--- config.mk ---
export PLATFORM = ihp-sg13g2
export DESIGN_NAME = instruction_fetch_stage
export DESIGN_NICKNAME = d
export VERILOG_FILES = /design/src/rtl/instruction_fetch_stage.sv
export SDC_FILE = /design/constraint.sdc
export NUM_CORES = 1
export LEC_CHECK = 0
export ABC_AREA = 1
export BUFFER_PORTS_ARGS = -buffer_cell sg13g2_buf_2
export CAP_MARGIN = 20
export CORE_ASPECT_RATIO = 1.4
export CORE_MARGIN = 20
export CORE_UTILIZATION = 38
export DETAILED_ROUTE_END_ITERATION = 12
export PLACE_DENSITY = 0.61
export SLEW_MARGIN = 20
export SYNTH_ARGS = -nofsm -noshare
export SYNTH_HDL_FRONTEND = slang
export SYNTH_SLANG_ARGS = --single-unit
export TNS_END_PERCENT = 50
--- constraint.sdc ---
create_clock -name clk -period 4.3 [get_ports clk]
set_input_delay 0.86 -clock clk [delete_from_list [all_inputs] [get_ports clk]]
set_output_delay 0.86 -clock clk [all_outputs]
set_load 0.01 [all_outputs]
--- src/rtl/instruction_fetch_stage.sv ---
// rtl/instruction_fetch_stage.sv - IF stage: program counter, next-PC select and IF/ID pipeline register.
module instruction_fetch_stage #(
   parameter logic [63:0] RESET_PC  = 64'h0,
   parameter logic [31:0] NOP_INSTR = 32'h0000_0000
) (
   input  logic        clk,
   input  logic        reset,
   input  logic        stall,
   input  logic        br_taken,
   input  logic        uncond_br,
   input  logic        br_reg,
   input  logic [63:0] br_reg_data,
   output logic [63:0] instr_addr,
   input  logic [31:0] instr_data,
   output logic [31:0] id_instr,
   output logic [63:0] id_pc,
   output logic [63:0] id_noBrPC,
   output logic        id_valid
);

   logic [63:0] pc_q, pc_d;
   logic [31:0] id_instr_q, id_instr_d;
   logic [63:0] id_pc_q, id_pc_d;
   logic [63:0] id_nobrpc_q, id_nobrpc_d;
   logic        id_valid_q, id_valid_d;

   logic [63:0] pc_plus4;
   logic [63:0] imm26_off;
   logic [63:0] imm19_off;
   logic [63:0] br_target;
   logic        redirect;

   // Word offsets are sign-extended and scaled by 4 before adding to the branch's own PC.
   always_comb begin
      pc_plus4  = pc_q + 64'd4;
      imm26_off = {{36{id_instr_q[25]}}, id_instr_q[25:0], 2'b00};
      imm19_off = {{43{id_instr_q[23]}}, id_instr_q[23:5], 2'b00};
      if (br_reg) begin
         br_target = br_reg_data;
      end else if (uncond_br) begin
         br_target = id_pc_q + imm26_off;
      end else begin
         br_target = id_pc_q + imm19_off;
      end
      redirect = br_taken & id_valid_q & ~stall;
   end

   always_comb begin
      pc_d        = pc_q;
      id_instr_d  = id_instr_q;
      id_pc_d     = id_pc_q;
      id_nobrpc_d = id_nobrpc_q;
      id_valid_d  = id_valid_q;
      if (stall) begin
         pc_d = pc_q;
      end else if (redirect) begin
         // The instruction fetched this cycle is on the wrong path; replace it with a bubble.
         pc_d        = br_target;
         id_instr_d  = NOP_INSTR;
         id_pc_d     = 64'd0;
         id_nobrpc_d = 64'd0;
         id_valid_d  = 1'b0;
      end else begin
         pc_d        = pc_plus4;
         id_instr_d  = instr_data;
         id_pc_d     = pc_q;
         id_nobrpc_d = pc_plus4;
         id_valid_d  = 1'b1;
      end
   end

   always_ff @(posedge clk) begin
      if (reset) begin
         pc_q        <= RESET_PC;
         id_instr_q  <= NOP_INSTR;
         id_pc_q     <= 64'd0;
         id_nobrpc_q <= 64'd0;
         id_valid_q  <= 1'b0;
      end else begin
         pc_q        <= pc_d;
         id_instr_q  <= id_instr_d;
         id_pc_q     <= id_pc_d;
         id_nobrpc_q <= id_nobrpc_d;
         id_valid_q  <= id_valid_d;
      end
   end

   assign instr_addr = pc_q;
   assign id_instr   = id_instr_q;
   assign id_pc      = id_pc_q;
   assign id_noBrPC  = id_nobrpc_q;
   assign id_valid   = id_valid_q;

endmodule

==> results of run 1 <==
## kinds of logic (layout without fill, tap and decap cells)
logic type | Yosys count | in the layout | synth area share
AOI/OAI and AO/OA | 594 | 594 | 0.221
and+or+nand+nor | 751 | 751 | 0.232
other | 1 | 223 | 0.000273
muxes | 8 | 8 | 0.00560
DFF | 223 | 223 | 0.411
xor gates and xnor gates | 52 | 52 | 0.0284
buffers and inverters | 368 | 761 | 0.102
## registers in the layout, indices dropped and copies added (netlist names)
register    count
id_instr       32
id_valid        1
id_noBrPC      62
instr_addr     64
id_pc          64
## power breakdown
group | switching [W] | total [W] | internal, W
logic | 0.000356 | 0.000563 | 0.000207
registers | 0.0000771 | 0.00301 | 0.00294
clock network | 0.000623 | 0.00174 | 0.00112
## layout by cell type (no fill, tap or decap), types with 5 or more instances in the layout
cell type / count
buf_2: 333
nor2_1: 295
o21ai_1: 229
tiehi: 223
dfrbpq_1: 220
inv_1: 209
a21oi_1: 202
nand2_1: 183
buf_1: 175
a22oi_1: 102
nand2b_1: 60
nand3_1: 58
nand2_2: 42
a221oi_1: 41
xnor2_1: 40
buf_16: 33
nor3_1: 29
nor2_2: 18
a21o_1: 18
and2_1: 16
nor2b_1: 14
xor2_1: 12
nor4_1: 8
or2_1: 7
mux2_1: 6
or2_2: 6
inv_2: 5
nand4_1: 5
nor3_2: 5
## cell type report
type                            instances  area, µm²
Clock buffer                           33       1500
Clock inverter                          1       5.44
Fill cell                            4365      36600
Inverter                              215       1190
Multi-Input combinational cell       1405      12900
Sequential cell                       223      10900
Tie cell                              223       1620
Timing Repair Buffer                  512       4380
## through the flow
step	cells	hold slack, ns	util	cell area [µm²]
2_1_floorplan	2219	0.305	-	28200
6_report	2612	0.305	0.471	32600
5_1_grt	2612	0.329	0.471	32600
4_1_cts	2582	0.313	0.467	32300
3_3_place_gp	2548	0.294	0.446	30800
3_5_place_dp	2548	0.305	0.446	30800
## critical path: cells and delay by family (launching register included)
family	cells	cell delay, ns
buffers and inverters	3	0.23
flip-flops	1	0.22
AO/OA/AOI/OAI	3	0.26
AND/OR/NAND/NOR	29	3.33
## timing repair
action                     CTS  global route
setup buffers                0            30
setup endpoints to repair    0             7
resized for setup            0             5
## routing by layer
metal | vias up | GRT usage | wire length [µm]
Metal5 | - | 0 | 23
Metal4 | 6 | 0.000825 | 2090
Metal3 | 384 | 0.171 | 34800
Metal2 | 6775 | 0.238 | 36900
Metal1 | 7830 | - | -
## final timing paths
path | depth (start not counted) | from | slack (ns) | endpoint
setup / recovery | 35 | instr_addr[2] | 0.14 | instr_addr[61]
hold / removal | 2 | id_noBrPC[3] | 0.30 | id_noBrPC[3]
setup reg to reg | 35 | instr_addr[2] | 0.14 | instr_addr[61]
hold reg to reg | 2 | id_noBrPC[3] | 0.30 | id_noBrPC[3]
==> results.py, run 1 <==
metrics = {
    "clocking": {
        "cts.path.max_buffers": 3,
        "clk_pin_slew_ns": 0.03,
        "cts_root_buf": "buf_16",
        "clock_sinks": 223,
        "cts_tree": "built",
        "htree_levels": 2,
        "cts_hold_buf": 0,
        "cts_buffers": 33,
        "worstSkewPairLatency_ns": 0.26,
    },
    "die": {
        "core_mm2": 0.0692,
        "rows": 82,
        "start_util": 0.384,
        "die_area_mm2": 0.0930,
        "die_h_um": 353,
        "pin_count": 327,
        "die_w_um": 264,
        "tap_cells": 0,
    },
    "synth": {
        "synth.top_cells.by_count": "nor2_1, o21ai_1, dfrbpq_1",
        "syn-instance-count": 1997,
        "syn_area_mm2": 0.0266,
        "yosysTopAreaCell": "dfrbpq_1",
        "syn_area_per_cell_um2": 13.3,
        "yosysMostFrequentCell": "nor2_1",
        "ys_ff_latch": 223,
        "ys_types": 36,
        "yosysSeqAreaShare": 0.411,
        "ys_warn_count": 1,
        "synthFlopType": "dfrbpq_1",
        "netlist.area_leader.share": 0.411,
        "synth.area.top_cells": "dfrbpq_1, nor2_1, o21ai_1",
    },
    "setup_path": {
        "path_class": "register to register",
        "crit_path_end_kind": "register",
        "critPathArrivalTime_ns": 4.29,
        "cp_slowest_stage_delay_ns": 0.22,
        "cp_slowest_cell": "dfrbpq_2",
        "startpoint_type": "register",
        "crit_fanout": 7,
        "path_common_cell": "nor2_2",
        "worstPathRequired_ns": 4.43,
    },
    "power": {
        "max-vdd-ir-drop_mv": 4.56,
        "power.density_mw_per_mm2": 163,
        "p_leak_nw": 2410,
        "power_w": 0.00532,
    },
    "global_routing": {
        "antenna_found_initial": 0,
        "grt_use_total": 0.101,
        "grt_pass1_wl_um": 109000,
        "overflow": 0,
        "grt_pass1_vias": 15105,
        "grt_max_degree": 9,
    },
    "sta": {
        "drv_slew": 0,
        "setup_viol": 0,
        "clock.fmax_ghz": 0.240,
        "rsz0062_at_grt": "yes",
        "timing.final.crit_period_ns": 4.16,
        "setup_tns_ns": 0,
        "fanout_violations": 0,
        "period_share": 0.967,
        "slew_headroom": 0.744,
        "final_hold_viol_count": 0,
        "fin_skew_ns": 0.0102,
        "tightest_slew_ns": 0.643,
        "worst_slack_ns": 0.140,
    },
    "routing": {
        "ant_nets": 0,
        "drt-initial-drc-count": 905,
        "vias_per_cell": 5.74,
        "drt-pass1-iter-count": 5,
        "drt-total-wl_um": 73900,
        "vias": 14995,
        "wire_per_inst_um": 28.3,
        "drc": 0,
    },
    "run_status": {
        "status": "finished, final reports clean",
    },
    "placed_design": {
        "dpl_worst_slack_ns": 0.116,
        "hpwlAfterDp_um": 61300,
        "routabilityCongestion": 0.588,
        "io_buffers": 326,
    },
    "min_path": {
        "min_path_type": "register to register",
    },
    "job": {
        "maxCapViolations": 0,
    },
    "layout": {
        "syn2layout_area_growth_pct": 22.5,
        "drive_above_1_share": 0.175,
        "antennaDiodeCount": 0,
        "fin_nets": 2715,
    },
}
Note: power is estimated with default switching activity, not from simulation.
==> run 2: changes to the inputs <==
--- a/config.mk
+++ b/config.mk
@@ -5,14 +5,14 @@
 export SDC_FILE = /design/constraint.sdc
 export NUM_CORES = 1
 export LEC_CHECK = 0
-export ABC_AREA = 1
+export ABC_AREA = 0
 export BUFFER_PORTS_ARGS = -buffer_cell sg13g2_buf_2
 export CAP_MARGIN = 20
 export CORE_ASPECT_RATIO = 1.4
 export CORE_MARGIN = 20
 export CORE_UTILIZATION = 38
 export DETAILED_ROUTE_END_ITERATION = 12
-export PLACE_DENSITY = 0.61
+export PLACE_DENSITY = 0.59
 export SLEW_MARGIN = 20
 export SYNTH_ARGS = -nofsm -noshare
 export SYNTH_HDL_FRONTEND = slang
==> results.py, run 2 <==
metrics = {
    "run_status": {
        "status": "finished, final reports clean",
    },
    "synth": {
        "yosysMostFrequentCell": "nor2_1",
        "ys_types": 37,
        "syn-instance-count": 2320,
        "syn_area_mm2": 0.0312,
        "synth.area.top_cells": "dfrbpq_1, nor2_1, buf_1",
        "yosysTopAreaCell": "dfrbpq_1",
        "ys_ff_latch": 223,
        "ys_warn_count": 1,
        "syn_area_per_cell_um2": 13.4,
        "synth.top_cells.by_count": "nor2_1, buf_1, dfrbpq_1",
        "yosysSeqAreaShare": 0.350,
        "netlist.area_leader.share": 0.350,
        "synthFlopType": "dfrbpq_1",
    },
    "setup_path": {
        "path_class": "primary input to register",
        "critPathArrivalTime_ns": 3.52,
        "r2r-start": "instr_addr[3]",
        "cp_slowest_stage_delay_ns": 0.45,
        "critPathLaunch": "uncond_br",
        "crit_path_end_kind": "register",
        "cp_slowest_cell": "a221oi_1",
        "worst-path-buf-inv": 2,
        "crit_chain": "buf_2 > buf_2 > mux2_1 > or2_1 > a21oi_1 > o21ai_1 > a221oi_1 > o21ai_1 > nor4_2 > o21ai_1 > o21ai_1 > or4_1 > nand4_1",
        "startpoint_type": "primary input",
        "crit_fanout": 8,
        "worstPathRequired_ns": 4.43,
        "path_delay_family": "compound AO/OA/AOI/OAI gates",
        "path_common_cell": "o21ai_1",
    },
    "power": {
        "max-vdd-ir-drop_mv": 4.40,
        "power.density_mw_per_mm2": 146,
        "p_leak_nw": 2900,
    },
    "min_path": {
        "min_path_type": "register to register",
        "hp-start": "id_noBrPC[30]",
    },
    "die": {
        "core_mm2": 0.0805,
        "start_util": 0.388,
        "die_h_um": 379,
        "pin_count": 327,
        "rows": 88,
        "die_w_um": 282,
        "die_area_mm2": 0.107,
        "tap_cells": 0,
    },
    "clocking": {
        "cts_resized": 0,
        "cts_hold_buf": 0,
        "clock_sinks": 223,
        "cts_tree": "built",
        "cts.path.max_buffers": 3,
        "cts_root_buf": "buf_16",
        "cts_buffers": 33,
        "postCtsSetupBuffers": 0,
        "htree_levels": 2,
        "clk_pin_slew_ns": 0.03,
        "worstSkewPairLatency_ns": 0.27,
    },
    "sta": {
        "drv_slew": 0,
        "setup_tns_ns": 0,
        "clock.fmax_ghz": 0.294,
        "fanout_violations": 0,
        "period_share": 0.790,
        "rsz0062_at_grt": "no",
        "final_hold_viol_count": 0,
        "timing.final.crit_period_ns": 3.40,
        "fin_skew_ns": 0.0126,
        "worst_slack_ns": 0.902,
        "slew_headroom": 0.702,
        "setup_viol": 0,
        "tightest_slew_ns": 0.747,
    },
    "layout": {
        "nFillCells": 5158,
        "final_cell_mix": "buf_2, nor2_1, buf_1",
        "antennaDiodeCount": 0,
        "fin_nets": 2886,
        "drive_above_1_share": 0.138,
        "layout_commonest_cell": "buf_2",
        "fin_util": 0.448,
        "syn2layout_area_growth_pct": 15.5,
    },
    "routing": {
        "vias": 18333,
        "drt-total-wl_um": 101000,
        "vias_per_cell": 6.59,
        "drc": 0,
        "drt-initial-drc-count": 1507,
        "wire_per_inst_um": 36.3,
        "drt-pass1-iter-count": 5,
        "ant_nets": 0,
    },
    "global_routing": {
        "grt_use_total": 0.120,
        "grt_max_degree": 9,
        "grt_pass1_wl_um": 143000,
        "overflow": 0,
        "antenna_found_initial": 0,
        "grt_pass1_vias": 17383,
    },
    "placed_design": {
        "io_buffers": 326,
        "routabilityCongestion": 0.595,
        "dpl_worst_slack_ns": 0.699,
        "hpwlAfterDp_um": 84700,
    },
    "job": {
        "maxCapViolations": 0,
    },
}
[run 2: changes by cell type after synthesis, moves of 52 or more]
cell,before,now
a21oi_1,202,130
a22oi_1,102,179
buf_1,111,281
inv_1,208,55
nor2b_1,14,93
nor3_1,29,81
o21ai_1,229,176
xnor2_1,40,95
[run 2: cell families (layout without fill, tap and decap cells)]
kind of cell              count (synthesis)  count (layout)  share of synthesized area
other                                     1             223                   0.000233
muxes                                    38              38                     0.0221
and+or+nand+nor                         946             946                      0.271
buffers and inverters                   403             644                      0.103
AOI/OAI and AO/OA                       574             574                      0.190
xor gates and xnor gates                135             135                     0.0628
DFF                                     223             223                      0.350
[run 2: final timing paths]
check,end,slack [ns],cells after the start
hold reg to reg,id_noBrPC[30],0.32,2
hold / removal,id_noBrPC[30],0.32,2
setup / recovery,instr_addr[60],0.90,13
setup reg to reg,instr_addr[52],1.37,11
[run 2: worst register-to-register path, stage delays in order, from the launching register on]
cell and delay, ns:
dfrbpq_1 0.28, and3_2 0.23, and4_1 0.33, nand4_1 0.44, nor3_2 0.28, and2_1 0.19
and2_1 0.18, nand2_1 0.09, xnor2_1 0.08, a21oi_1 0.16, a221oi_1 0.40, nand3b_1 0.16
[run 2: where the power goes]
group	total, W	switching, W	internal, W
Combinational	0.000539	0.000347	0.000192
Sequential	0.00293	0.0000516	0.00288
Clock	0.00178	0.000655	0.00112
[run 2: area by class of cell]
cell class	count	area [µm²]	share of cell area
clock buffers	33	1500	0.0416
clock inverters	1	5.44	0.000151
inverters	56	307	0.00851
multi-input cells	1693	17100	0.473
flip-flops and latches	223	10900	0.303
tie cells	223	1620	0.0449
repair buffers	554	4620	0.128
[run 2: stage by stage]
step | power [W] | cell area [µm²] | std cells | hold WS (ns)
finish | 0.00524 | 36000 | 2783 | 0.316
global route | 0.00538 | 36000 | 2783 | 0.334
CTS | 0.00524 | 36000 | 2783 | 0.318
detailed placement | 0.00348 | 34500 | 2749 | 0.309
global placement | 0.00348 | 34500 | 2749 | 0.297
floorplan | 0.00327 | 32800 | 2542 | 0.310
[run 2: metal layers]
metal	up-vias	wire [µm]	GRT usage
Metal1	8853	-	-
Metal2	8592	51800	0.315
Metal3	886	41400	0.169
Metal4	2	7870	0.0116
Metal5	-	1	0
==> run 3: changes to the inputs <==
--- a/config.mk
+++ b/config.mk
@@ -5,14 +5,14 @@
 export SDC_FILE = /design/constraint.sdc
 export NUM_CORES = 1
 export LEC_CHECK = 0
-export ABC_AREA = 0
+export ABC_AREA = 1
 export BUFFER_PORTS_ARGS = -buffer_cell sg13g2_buf_2
 export CAP_MARGIN = 20
 export CORE_ASPECT_RATIO = 1.4
 export CORE_MARGIN = 20
 export CORE_UTILIZATION = 38
 export DETAILED_ROUTE_END_ITERATION = 12
-export PLACE_DENSITY = 0.59
+export PLACE_DENSITY = 0.63
 export SLEW_MARGIN = 20
 export SYNTH_ARGS = -nofsm -noshare
 export SYNTH_HDL_FRONTEND = slang
==> constraint.sdc (replaced) <==
create_clock -name clk -period 2.9 [get_ports clk]
set_input_delay 0.58 -clock clk [delete_from_list [all_inputs] [get_ports clk]]
set_output_delay 0.58 -clock clk [all_outputs]
set_load 0.01 [all_outputs]
==> results.py, run 3 (synthesis gave the netlist of run 1 again) <==
metrics = {
    "setup_path": {
        "r2r-start": "instr_addr[2]",
        "crit_path_end_kind": "register",
        "cp_slowest_cell": "dfrbpq_2",
        "critPathArrivalTime_ns": 3.68,
        "path_class": "register to register",
        "crit_fanout": 3,
        "critPathLaunch": "instr_addr[2]",
        "worstPathRequired_ns": 3.03,
        "startpoint_type": "register",
        "cp_slowest_stage_delay_ns": 0.18,
    },
    "layout": {
        "final_cell_mix": "buf_1, buf_2, nor2_1",
        "syn2layout_area_growth_pct": 35.7,
        "multiInputGateArea_mm2": 0.0135,
        "nFillCells": 4159,
        "fin_nets": 3094,
        "post-route-cell-area_mm2": 0.0361,
        "fin_cells": 2991,
        "drive_above_1_share": 0.204,
        "layout_commonest_cell": "buf_1",
        "antennaDiodeCount": 0,
        "regArea_mm2": 0.0109,
    },
    "power": {
        "clkPwrFrac": 0.323,
        "p_int_w": 0.00638,
        "power_frac_seq": 0.559,
        "max-vdd-ir-drop_mv": 5.18,
        "switching_share": 0.201,
        "power.density_mw_per_mm2": 221,
        "combPwrFrac": 0.119,
        "p_sw_w": 0.00160,
        "p_leak_nw": 2240,
    },
    "run_status": {
        "status": "finished with violations",
        "violations": "setup timing",
    },
    "global_routing": {
        "antenna_found_initial": 0,
        "overflow": 0,
        "grt_pass1_wl_um": 118000,
        "grt_use_total": 0.108,
        "grt_max_degree": 9,
        "grt_pass1_vias": 16599,
    },
    "clocking": {
        "cts_root_buf": "buf_16",
        "htree_levels": 2,
        "cts_tree": "built",
        "clk_pin_slew_ns": 0.03,
        "clock_sinks": 223,
        "worstSkewPairLatency_ns": 0.26,
        "cts.path.max_buffers": 3,
        "cts_buffers": 33,
    },
    "routing": {
        "drc": 0,
        "wl_metal2_um": 38800,
        "metal4_length_um": 3440,
        "drt-total-wl_um": 78500,
        "vias": 16716,
        "vias_per_cell": 5.59,
        "drt-pass1-iter-count": 5,
        "metal3WireLength_um": 36200,
        "drt-initial-drc-count": 1070,
        "ant_nets": 0,
        "wire_per_inst_um": 26.3,
    },
    "die": {
        "die_h_um": 353,
        "die_area_mm2": 0.0930,
        "rows": 82,
        "core_mm2": 0.0692,
        "start_util": 0.384,
        "pin_count": 327,
        "tap_cells": 0,
        "die_w_um": 264,
    },
    "sta": {
        "fanout_violations": 0,
        "period_share": 1.22,
        "fin_skew_ns": 0.00878,
        "drv_slew": 0,
        "rsz0062_at_grt": "yes",
        "setup_tns_ns": -18.31,
        "tightest_slew_ns": 0.413,
        "slew_headroom": 0.835,
        "clock.fmax_ghz": 0.282,
        "worst_slack_ns": -0.652,
        "setup_viol": 63,
        "timing.final.crit_period_ns": 3.55,
        "final_hold_viol_count": 0,
    },
    "min_path": {
        "min_path_type": "register to register",
        "hp-start": "id_noBrPC[3]",
    },
    "placed_design": {
        "placed_area_mm2": 0.0335,
        "hpwlAfterDp_um": 64300,
        "dp.cells": 2868,
        "routabilityCongestion": 0.594,
        "io_buffers": 326,
    },
    "job": {
        "maxCapViolations": 0,
    },
}
run 3: cell count changes in the layout (fill, tap and decap cells not counted), sizes merged, moves of 50 or more:
cell   previous run  this run
a22oi           179       102
inv              57       216
and2             66        16
xnor2            95        40
nor2b            93        14
buf             587       924
o21ai           176       229
nor3             87        34
nand2           135       225
a21oi           134       204
run 3: worst max-delay path: cells and delay by family, from the launching register on:
| kind | cells | cell delay, ns |
|---|---|---|
| buffers and inverters | 8 | 0.47 |
| DFF | 1 | 0.18 |
| and+or+nand+nor | 32 | 2.59 |
| AOI/OAI and AO/OA | 2 | 0.17 |
run 3: final cells by class:
class / instances / area share
multi-input combinational: 1405 / 0.373
timing repair buffer: 891 / 0.204
clock buffer: 33 / 0.0415
sequential: 223 / 0.303
tie: 223 / 0.0449
clock inverter: 1 / 0.000151
inverter: 215 / 0.0334
run 3: what timing repair did:
action / CTS / global route
hold buffers: 0 / 0
pin swaps: 19 / 39
endpoints found under the setup margin: 54 / 71
setup buffers: 106 / 18
gates cloned: 0 / 0
gates resized for setup: 48 / 39
run 3: final timing paths:
check / end / slack, ns / cells past startpoint
min: id_noBrPC[3] / 0.31 / 2
max reg2reg: instr_addr[60] / -0.65 / 42
max: instr_addr[60] / -0.65 / 42
min reg2reg: id_noBrPC[3] / 0.31 / 2
run 3: through the flow:
stage / utilization / worst slack [ns] / hold WS (ns) / total power (W)
2_1_floorplan: - / -0.269 / 0.305 / 0.00499
4_1_cts: 0.521 / -0.487 / 0.312 / 0.00800
5_1_grt: 0.521 / -0.961 / 0.326 / 0.00823
6_report: 0.521 / -0.652 / 0.308 / 0.00798
3_3_place_gp: 0.484 / -0.498 / 0.300 / 0.00540
3_5_place_dp: 0.484 / -0.547 / 0.303 / 0.00541
run 3: power by group through the flow:
stage	clock (W)	sequential, W	combinational (W)
detailed placement	0	0.00449	0.000921
global placement	0	0.00449	0.000909
finish	0.00258	0.00446	0.000948
floorplan	0	0.00447	0.000513
global route	0.00271	0.00447	0.00105
CTS	0.00260	0.00446	0.000935
run 3: metal layers:
| layer | track usage | part of all wire |
|---|---|---|
| Metal5 | 0 | 0.00085 |
| Metal4 | 0.00417 | 0.044 |
| Metal3 | 0.178 | 0.46 |
| Metal2 | 0.258 | 0.49 |
